### config.mk
export PLATFORM = ihp-sg13g2
export DESIGN_NAME = sync_fifo_prog
export DESIGN_NICKNAME = d
export VERILOG_FILES = /design/src/rtl/sync_fifo_prog.sv
export SDC_FILE = /design/constraint.sdc
export NUM_CORES = 1
export LEC_CHECK = 0
export BUFFER_PORTS_ARGS = -buffer_cell sg13g2_buf_4
export CORE_ASPECT_RATIO = 1.25
export CORE_UTILIZATION = 40
export CTS_BUF_LIST = sg13g2_buf_8 sg13g2_buf_16
export CTS_CLUSTER_SIZE = 7
export DETAILED_ROUTE_END_ITERATION = 7
export PLACE_DENSITY_LB_ADDON = 0.12
export SLEW_MARGIN = 10
export SYNTH_ARGS = -nofsm -noshare
export SYNTH_HDL_FRONTEND = slang
export SYNTH_SLANG_ARGS = --single-unit
### constraint.sdc
create_clock -name clk -period 1.3 [get_ports clk]
set_input_delay 0.13 -clock clk [delete_from_list [all_inputs] [get_ports clk]]
set_output_delay 0.13 -clock clk [all_outputs]
set_load 0.02 [all_outputs]
### src/rtl/sync_fifo_prog.sv
// sync_fifo_prog: single-clock FIFO with occupancy count, programmable flags,
// overflow/underflow pulses. Define SYNC_FIFO_FWFT_EN for fall-through reads.
module sync_fifo_prog #(
  parameter int WIDTH    = 16,
  parameter int PTR      = 3,
  parameter int AF_LEVEL = 6,
  parameter int AE_LEVEL = 2
) (
  input  logic             clk,
  input  logic             rst,
  input  logic             wr_en,
  input  logic [WIDTH-1:0] write_data,
  input  logic             rd_en,
  output logic [WIDTH-1:0] read_data,
  output logic             rd_valid,
  output logic             full,
  output logic             empty,
  output logic             almost_full,
  output logic             almost_empty,
  output logic [PTR:0]     count,
  output logic             overflow,
  output logic             underflow
);

  localparam int DEPTH = 1 << PTR;
  localparam logic [PTR:0] CNT_FULL = (PTR+1)'(DEPTH);
  localparam logic [PTR:0] CNT_AF   = (PTR+1)'(AF_LEVEL);
  localparam logic [PTR:0] CNT_AE   = (PTR+1)'(AE_LEVEL);
  localparam logic [PTR:0] CNT_ONE  = (PTR+1)'(1);
  localparam logic [PTR-1:0] PTR_ONE = PTR'(1);

  logic [WIDTH-1:0] mem [DEPTH];
  logic [PTR-1:0]   wr_ptr;
  logic [PTR-1:0]   rd_ptr;
  logic             wr_acc;
  logic             rd_acc;

  // Flags come from the registered count only
  assign full         = (count == CNT_FULL);
  assign empty        = (count == '0);
  assign almost_full  = (count >= CNT_AF);
  assign almost_empty = (count <= CNT_AE);

  assign wr_acc = wr_en && !full;
  assign rd_acc = rd_en && !empty;

  always_ff @(posedge clk) begin
    if (!rst && wr_acc) begin
      mem[wr_ptr] <= write_data;
    end
  end

  always_ff @(posedge clk) begin
    if (rst) begin
      wr_ptr    <= '0;
      rd_ptr    <= '0;
      count     <= '0;
      overflow  <= 1'b0;
      underflow <= 1'b0;
    end else begin
      if (wr_acc) wr_ptr <= wr_ptr + PTR_ONE;
      if (rd_acc) rd_ptr <= rd_ptr + PTR_ONE;
      unique case (1'b1)
        (wr_acc && !rd_acc): count <= count + CNT_ONE;
        (rd_acc && !wr_acc): count <= count - CNT_ONE;
        default:             count <= count;
      endcase
      overflow  <= wr_en && full;
      underflow <= rd_en && empty;
    end
  end

`ifdef SYNC_FIFO_FWFT_EN
  assign read_data = empty ? '0 : mem[rd_ptr];
  assign rd_valid  = !empty;
`else
  always_ff @(posedge clk) begin
    if (rst) begin
      read_data <= '0;
      rd_valid  <= 1'b0;
    end else begin
      rd_valid <= rd_acc;
      if (rd_acc) read_data <= mem[rd_ptr];
    end
  end
`endif

endmodule

# Word level (Yosys, flattened, before mapping)
# Memories as Yosys holds them, arrays and structs flattened. A register that Yosys moved wholly into a read port is not among the register bits.
# Cells that the tools add are included.
dict set report word_totals {
  ff_bits 13
  n_memories 1
  ramBits 128
  output_inout_bits 27
  wordCells 31
}
# name words width rd rd_clocked_by_memory_dff wr line
set mem_list {}
lappend mem_list {mem 8 16 1 1 1 32} ;# logic [WIDTH-1:0] mem [DEPTH];
dict set report classes {
  eq_ne 1
  n_lt_le_gt_ge 2
  add_sub_neg 4
  reduce_logical 14
  mux 3
}
# operator n
set ops {}
lappend ops {{$pmux 4 s2} 1}
lappend ops {{$logic_and 1x1->1} 7}
lappend ops {{$add 3x1->3 const B} 2}
lappend ops {{$logic_not 1->1} 5}
lappend ops {{$add 4x1->4 const B} 1}
lappend ops {{$eq 4x4->1 const B} 1}
lappend ops {{$ge 4x3->1 const B} 1}
lappend ops {{$le 4x2->1 const B} 1}
lappend ops {{$logic_not 4->1} 1}
lappend ops {{$sub 4x1->4 const B} 1}
lappend ops {{$mux 1} 2}
lappend ops {{$reduce_bool 2->1} 1}

# Logic depth before layout (Yosys ltp)
# Gate-level depths: netlist of run 1.
dict set report logic_depth {
  depth_word 6
  mapped_depth 8
  mapped_depth_nobuf 4
}

# Worst setup path after synthesis of run 1
# No wires, ideal clock.
dict set report synth_path {
  kind {flip-flop to flip-flop}
  from {register count[0]}
  to {memory mem[4][10]}
  setup_slack_ns 0.011
  setup_time_ns 0.122
  arrival_ns 1.167
  synth_period_minus_slack_ns 1.289
  path_stages_with_launch 9
  path_cell_list {dfrbpq_1 > buf_16 > nand2b_2 > o21ai_1 > buf_8 > nor4_2 > buf_8 > buf_16 > mux2_1}
}
dict set report synth_via {
  elab_chain_cells 6
}
# element line
set synth_rtl {}
lappend synth_rtl {{start: declaration} 20} ;# output logic [PTR:0] count,
lappend synth_rtl {{start signal: assignment} 64} ;# (wr_acc && !rd_acc): count <= count + CNT_ONE;
lappend synth_rtl {{start signal: assignment} 65} ;# (rd_acc && !wr_acc): count <= count - CNT_ONE;
lappend synth_rtl {{start signal: assignment} 66} ;# default: count <= count;
lappend synth_rtl {{$eq 4x4->1} 39} ;# assign full = (count == CNT_FULL);
lappend synth_rtl {{$logic_not 1->1} 44} ;# assign wr_acc = wr_en && !full;
lappend synth_rtl {{$logic_and 1x1->1} 44}
lappend synth_rtl {{$logic_and 1x1->1} 48} ;# if (!rst && wr_acc) begin
lappend synth_rtl {{$mux 1} 48}
lappend synth_rtl {{$mux 1 (not written as such)} 49} ;# mem[wr_ptr] <= write_data;
lappend synth_rtl {{end: declaration} 32}
# No other way between the ends.

# Final worst setup path of run 1
dict set report layout_path {
  from {register count[0]}
  to {memory mem[3][14]}
}
# The elaborated chain is that of the path after synthesis.

==> results of run 1 <==
## how the worst min path moves through the flow
| stage | from | endpoint | slack, ns | depth (start not counted) |
|---|---|---|---|---|
| 2_1_floorplan | wr_en | overflow | 0.23 | 2 |
| 3_3_place_gp | rst | rd_ptr[0] | 0.30 | 2 |
| 3_5_place_dp | rst | rd_ptr[0] | 0.28 | 2 |
| 4_1_cts | rst | rd_ptr[0] | 0.29 | 3 |
| 5_1_grt | rst | rd_ptr[0] | 0.29 | 3 |
| 6_report | rst | rd_ptr[0] | 0.30 | 3 |
## per-layer routing
layer / vias up / track usage (%) / wire length [um]
Metal3: 23 / 10.7 / 10100
Metal5: - / 0 / 0
Metal2: 2054 / 16.6 / 12900
Metal1: 2431 / - / -
Metal4: 0 / 0 / 89
## synthesized netlist by cell type
cell type and count:
a21o_1 2, a21oi_1 37, a221oi_1 2, a22oi_1 1, and2_1 16, buf_1 24, buf_16 7, buf_2 12
buf_4 6, buf_8 10, dfrbpq_1 157, inv_1 5, inv_2 1, mux2_1 131, mux4_1 32, nand2_1 4
nand2_2 1, nand2b_1 1, nand2b_2 1, nand3_1 2, nand4_1 2, nor2_1 12, nor2b_1 5, nor3_1 3
nor3_2 4, nor4_1 4, nor4_2 2, o21ai_1 19, or2_1 3, or2_2 1, or3_1 1, or4_1 1
tiehi 1, xnor2_1 4, xor2_1 1
## registers in the layout (all words and copies together) (netlist names)
name and cells:
count 4, mem 128, overflow 1, rd_ptr 3
rd_valid 1, read_data 16, underflow 1, wr_ptr 3
## worst register-to-register path, delay by kind of cell (launching register included)
kind	cells	stage delay [ns]
AO/OA/AOI/OAI	1	0.09
buffers and inverters	3	0.41
multiplexers	1	0.17
flip-flops	1	0.18
AND/OR/NAND/NOR	2	0.26
## final cells by class
cell class	count	area [sq um]	area share (%)
Clock inverter	3	16.3	0.0952
Clock buffer	49	1500	8.77
Inverter	6	34.5	0.201
Multi-Input combinational cell	292	4870	28.4
Timing Repair Buffer	138	1890	11.0
Tie cell	157	1140	6.65
Sequential cell	157	7690	44.9
## repair_timing
action                                  CTS  global route
setup buffers                             0             7
endpoints found under the hold margin   133             0
hold buffers                             19             0
endpoints found under the setup margin    1            70
pin swaps                                 0             4
resized for setup                         0             9
## report_power, final
group | switching [mW] | internal (mW)
registers | 0.240 | 7.49
logic | 0.580 | 0.968
clock network | 1.62 | 3.65
## logic make-up after synthesis
family                    synth area share (%)
buffers and inverters                     7.08
xor gates and xnor gates                 0.537
other                                   0.0537
DFF                                       56.9
muxes                                     26.6
and+or+nand+nor                           4.63
AOI/OAI and AO/OA                         4.24
==> metrics.csv, run 1 <==
stage;metric;value;unit
status;status;complete, but fails checks;
status;failed_checks;fanout limit;
die;n_tap_cell;0;
yosys;synth_area_per_cell;26.3;sq um
global_routing;first_global_vias;5102;
cells_and_area;final_design_area_no_fill;0.0171;sq mm
detailed_routing;drtAntennaViolNets;0;
yosys;ys_seq_elements;157;
setup_path;cp_cell_sequence;nand2b_2 -> o21ai_1 -> buf_8 -> buf_1 -> nor3_2 -> buf_4 -> mux2_1;
detailed_routing;drt_wl_total;23.2;mm
setup_path;max_stage_delay;0.19;ns
timing;finalMaxSlewViolations;0;
setup_path;crit_start;count[0];
setup_path;startpoint_type;register;
setup_path;path_max_fanout;8;
setup_path;crit_path_end;mem[3][14];
clock_tree;cts_max_level;5;
setup_path;cp.required;1.55;ns
placed_design;port_buffers;46;
yosys;postSynthCellCount;515;
timing;finalHoldViolCount;0;
global_routing;grt_max_degree;17;
clock_tree;cts_buffer_depth;3;
cells_and_area;mostFrequentLayoutCells;157 x dfrbpq_1, 157 x tiehi, 131 x mux2_1, 58 x buf_4, 45 x buf_8;
yosys;yosysTopAreaCell;dfrbpq_1;
setup_path;cpLargestDelayFamily;buffers and inverters;
die;die_area;0.0480;sq mm
power_and_ir_drop;p_per_area;849;mW/mm^2
clock_tree;clock-sinks;157;
detailed_routing;vias;4508;
timing;slew_headroom;88.5;%
cells_and_area;fillers;1793;
yosys;yosys_warnings;1;
placed_design;gp_congestion;0.457;
die;fp.dieW;199;um
timing;setup_viol;0;
detailed_routing;vias_per_cell;5.62;
setup_path;cp_num_buf_inv;3;
yosys;yosys-top-cells-area;dfrbpq_1 57%, mux2_1 18%, mux4_1 9.0%;
cells_and_area;nNetsFinal;821;
global_routing;grt_pass1_wl;36.1;mm
setup_path;timing.reg2reg.setup_slack;0.07;ns
timing;hold_ws;0.297;ns
setup_path;reg2reg_to;mem[3][14];
setup_path;path_depth;7;
die;top_level_ports;47;
setup_path;critPathCaptureType;register;
cells_and_area;final_core_util;51.2;%
timing;fanout_violations;1;
detailed_routing;post_drt_wl_per_cell;28.9;um
yosys;synth_area;0.0135;sq mm
setup_path;cp_slowest_cell;buf_4;
detailed_routing;post-route-drc-count;0;
global_routing;grtUsageTotal;6.67;%
timing;setup_slack;0.0708;ns
yosys;ys_types;35;
setup_path;reg2reg_from;count[0];
clock_tree;cts_tree;done;
timing;clock_skew;0.00738;ns
clock_tree;path_clk_slew;0.03;ns
placed_design;place_area;0.0152;sq mm
global_routing;antenna_found_initial;0;
die;fp.dieH;241;um
power_and_ir_drop;power;14.6;mW
cells_and_area;layout-drive-gt1-share;18.0;%
timing;fmax;0.814;GHz
setup_path;r2r_cells;7;
cells_and_area;diodes;0;
setup_path;worstSetupPathType;reg2reg;
timing;finalCritPeriodShare;94.6;%
setup_path;crit_arrival;1.48;ns
cells_and_area;finalNonFillerCells;802;
clock_tree;clockRootBuffer;buf_8;
placed_design;place_inst;725;
timing;max_slew.worst_pin.slew;0.288;ns
die;core;0.0335;sq mm
die;num_rows;54;
flow_run;max_cap_viol_count;0;
placed_design;place_hpwl;17.0;mm
timing;fin_crit;1.23;ns
global_routing;grt_overflow_total;0;
clock_tree;cts_buffers;49;
placed_design;dp_slack;0.0196;ns
min_path;min_path_type;in2reg;
cells_and_area;area_delta_synth_final;26.8;%
detailed_routing;drtPass1Iterations;4;
power_and_ir_drop;p_leak;1160;nW
power_and_ir_drop;peakVddDrop;33.2;mV
yosys;ys_seq_area_share;56.9;%
detailed_routing;drtIter0Drc;183;
clock_tree;insertion_delay;0.37;ns
yosys;netlist.area_leader.share;56.9;%
die;start_util;40.4;%
timing;rsz0062_at_grt;true;
timing;fin_tns_setup;0;ns
(Power assumes the default switching activity.)
==> inputs of run 2 (changes only) <==
ABC_AREA = 1   (was default)
REMOVE_ABC_BUFFERS = 1   (was default)
==> run 2 against run 1 <==
The flow still finishes with violations (fanout limit). Clock skew fell by 0.0027 ns. Synthesized cell count rose by 54%. Maximum frequency rose by 4.2%. Utilization rose by 0.45 points. Wire length rose by 9.8%. Critical path type unchanged. Critical endpoint is now count[3]. Highest routed layer unchanged.
==> metrics.csv, run 2 <==
stage;metric;value;unit;change
global_routing;grtUsageTotal;7.20;%;+0.53 points
yosys;yosysTopAreaCell;dfrbpq_1;;
die;n_tap_cell;0;;unchanged
global_routing;use_metal3;12.1;%;+1.5 points
detailed_routing;drtIter0Drc;223;;+22%
clock_tree;insertion_delay;0.37;ns;about the same
min_path;min_path_type;in2reg;;
detailed_routing;post_drt_wl_per_cell;23.1;um;-20%
timing;finalMaxSlewViolations;0;;unchanged
yosys;synth_area;0.0135;sq mm;-0.12%
detailed_routing;drt_wl_total;25.5;mm;+9.8%
timing;fin_tns_setup;0;ns;unchanged
cells_and_area;multi_input_area;0.00469;sq mm;-3.7%
power_and_ir_drop;p_per_area;1010;mW/mm^2;+19%
placed_design;port_buffers;46;;unchanged
yosys;yosys_warnings;1;;unchanged
timing;rsz0062_at_grt;true;;
yosys;postSynthCellCount;795;;+54%
cells_and_area;fillers;1887;;+5.2%
die;num_rows;53;;-1.9%
clock_tree;clockRootBuffer;buf_8;;
detailed_routing;wl_metal2;13.5;mm;+4.3%
timing;setup_viol;0;;unchanged
detailed_routing;wl_metal3;11.6;mm;+14%
cells_and_area;largest-register;mem;;
global_routing;grt_max_degree;17;;unchanged
timing;fmax;0.848;GHz;+4.2%
power_and_ir_drop;peakVddDrop;13.6;mV;-59%
clock_tree;cts_buffers;49;;unchanged
setup_path;max_stage_delay;0.21;ns;+0.02 ns
detailed_routing;drtAntennaViolNets;0;;unchanged
global_routing;grt.metal2_usage;17.1;%;+0.51 points
yosys;ys_seq_area_share;56.9;%;+0.070 points
placed_design;gp_congestion;0.457;;+0.13%
global_routing;grt_overflow_total;0;;unchanged
setup_path;critPathCaptureType;register;;
flow_run;max_cap_viol_count;0;;unchanged
die;start_util;41.2;%;+0.83 points
die;die_area;0.0479;sq mm;-0.10%
timing;fanout_violations;1;;unchanged
yosys;synth.top_cells.by_count;167 x nand2_1, 157 x dfrbpq_1, 148 x o21ai_1;;
timing;max_slew.worst_pin.slew;0.279;ns;-0.00971 ns
setup_path;worstSetupPathType;reg2reg;;
die;fp.dieW;199;um;about the same
setup_path;startpoint_type;register;;
yosys;synthFlopType;dfrbpq_1;;
detailed_routing;metal4_length;339;um;+280%
clock_tree;path_clk_slew;0.03;ns;about the same
yosys;netlist.area_leader.share;56.9;%;+0.070 points
global_routing;grt_pass1_wl;39.5;mm;+9.6%
setup_path;cp.required;1.54;ns;about the same
setup_path;cp_num_buf_inv;2;;-1
cells_and_area;largest_reg_flops;128;;unchanged
setup_path;cp_cell_sequence;inv_1 -> nor2_1 -> nand2_2 -> nand2_2 -> buf_2 -> nand2_2 -> nand2_1 -> a21oi_2 -> nand2_2 -> nand2_1 -> nand2_1 -> nand2_1 -> a21oi_1;;
yosys;ys_types;23;;-34%
global_routing;antenna_found_initial;0;;unchanged
detailed_routing;post-route-drc-count;0;;unchanged
clock_tree;clock-sinks;157;;unchanged
status;failed_checks;fanout limit;;
detailed_routing;vias_per_cell;5.40;;-4.0%
detailed_routing;drtPass1Iterations;4;;unchanged
timing;slew_headroom;88.9;%;+0.39 points
cells_and_area;area_delta_synth_final;25.3;%;
yosys;ys_seq_elements;157;;unchanged
yosys;yosys-top-cells-area;dfrbpq_1 57%, o21ai_1 9.9%, nand2_1 9.0%;;
cells_and_area;layout-drive-gt1-share;14.3;%;-3.7 points
setup_path;cp_slowest_cell;dfrbpq_2;;
die;core;0.0328;sq mm;-2.1%
global_routing;grt-busiest-layer;Metal2;;
setup_path;cpLargestDelayFamily;simple AND/OR/NAND/NOR gates;;
power_and_ir_drop;power;17.1;mW;+18%
global_routing;gr-usage-metal4;0.0544;%;+0.054 points
status;status;complete, but fails checks;;
yosys;post-synth-top-count-cell;nand2_1;;
timing;finalHoldViolCount;0;;unchanged
detailed_routing;vias;5935;;+32%
die;fp.dieH;240;um;about the same
timing;fin_crit;1.18;ns;-0.0496 ns
global_routing;first_global_vias;6036;;+18%
placed_design;place_hpwl;18.7;mm;+9.8%
setup_path;path_max_fanout;5;;-3
clock_tree;cts_buffer_depth;3;;unchanged
cells_and_area;mostFrequentLayoutCells;167 x nand2_1, 157 x tiehi, 156 x dfrbpq_1, 148 x o21ai_1, 74 x nand3_1;;
timing;finalCritPeriodShare;90.7;%;-3.8 points
yosys;synth_area_per_cell;17.0;sq um;-35%
clock_tree;cts_tree;done;;
clock_tree;cts_max_level;5;;unchanged
power_and_ir_drop;p_leak;1090;nW;-5.9%
die;top_level_ports;47;;unchanged
setup_path;crit_arrival;1.42;ns;-0.06 ns
cells_and_area;diodes;0;;unchanged
cells_and_area;layout_commonest_cell;nand2_1;;
cells_and_area;nNetsFinal;1119;;+36%
timing;clock_skew;0.00464;ns;-0.00274 ns
cells_and_area;seq_area;0.00769;sq mm;about the same
cells_and_area;top_regs;mem (128), read_data (16), count (4);;
run 2: cell count changes in the layout (fill, tap and decap cells not counted), moves of 17 or more:
cell           change
nand3_1           +72
dlygate4sd3_1     -17
mux2_1           -131
o21ai_1          +129
inv_1             +31
nand2b_1          +52
nand2_1          +163
mux4_1            -32
buf_1             +28
buf_2             +17
run 2: what timing repair did:
item	in CTS	in global routing
setup endpoints to repair	4	73
resized for setup	0	9
hold endpoints to repair	2	0
hold buffers	2	0
setup buffers	4	8
pin swaps	2	5
run 2: cells by family after synthesis:
family / share of synthesized area (%)
AO/OA/AOI/OAI: 14.6
XOR/XNOR: 0.430
buffers and inverters: 8.31
flip-flops: 56.9
other: 0.0537
AND/OR/NAND/NOR: 19.7
run 2: final cells by class:
cell class | count | share of cell area [%]
clock buffer | 49 | 8.89
clock inverter | 3 | 0.0965
inverter | 37 | 1.20
multi-input combinational | 541 | 27.7
sequential | 157 | 45.5
tie | 157 | 6.73
timing repair buffer | 156 | 9.94
run 2: power by group:
part	switching [mW]	internal (mW)
clock	1.60	3.65
combinational	1.76	1.39
sequential	0.419	8.30
total	3.78	13.3
run 2: through the flow:
stage | cell area, sq um | hold slack (ns) | std cells | worst slack (ns) | util (%)
5_1_grt | 16900 | 0.0653 | 1100 | -0.00462 | 51.6
2_1_floorplan | 13700 | 0.183 | 892 | -0.450 | -
3_5_place_dp | 15200 | 0.279 | 1034 | -0.00960 | 46.5
6_report | 16900 | 0.0820 | 1100 | 0.120 | 51.6
4_1_cts | 16800 | 0.0709 | 1092 | 0.0610 | 51.3
3_3_place_gp | 15200 | 0.276 | 1034 | 0.0195 | 46.5
run 2: per-layer routing:
| metal | vias up | share of wire [%] |
|---|---|---|
| Metal5 | - | 0 |
| Metal4 | 0 | 1.3 |
| Metal3 | 42 | 46 |
| Metal2 | 2661 | 53 |
| Metal1 | 3232 | - |
run 2: final timing paths:
check	end	start	cells past startpoint	slack (ns)
setup / recovery	count[3]	count[3]	13	0.12
hold / removal	mem[7][1]	write_data[1]	3	0.08
setup reg to reg	count[3]	count[3]	13	0.12
hold reg to reg	mem[1][8]	mem[1][8]	2	0.29
run 2: worst min-delay path, delay by kind of cell:
| kind | cells | cell delay [ns] |
|---|---|---|
| compound gates | 1 | 0.09 |
| buf+inv | 2 | 0.20 |
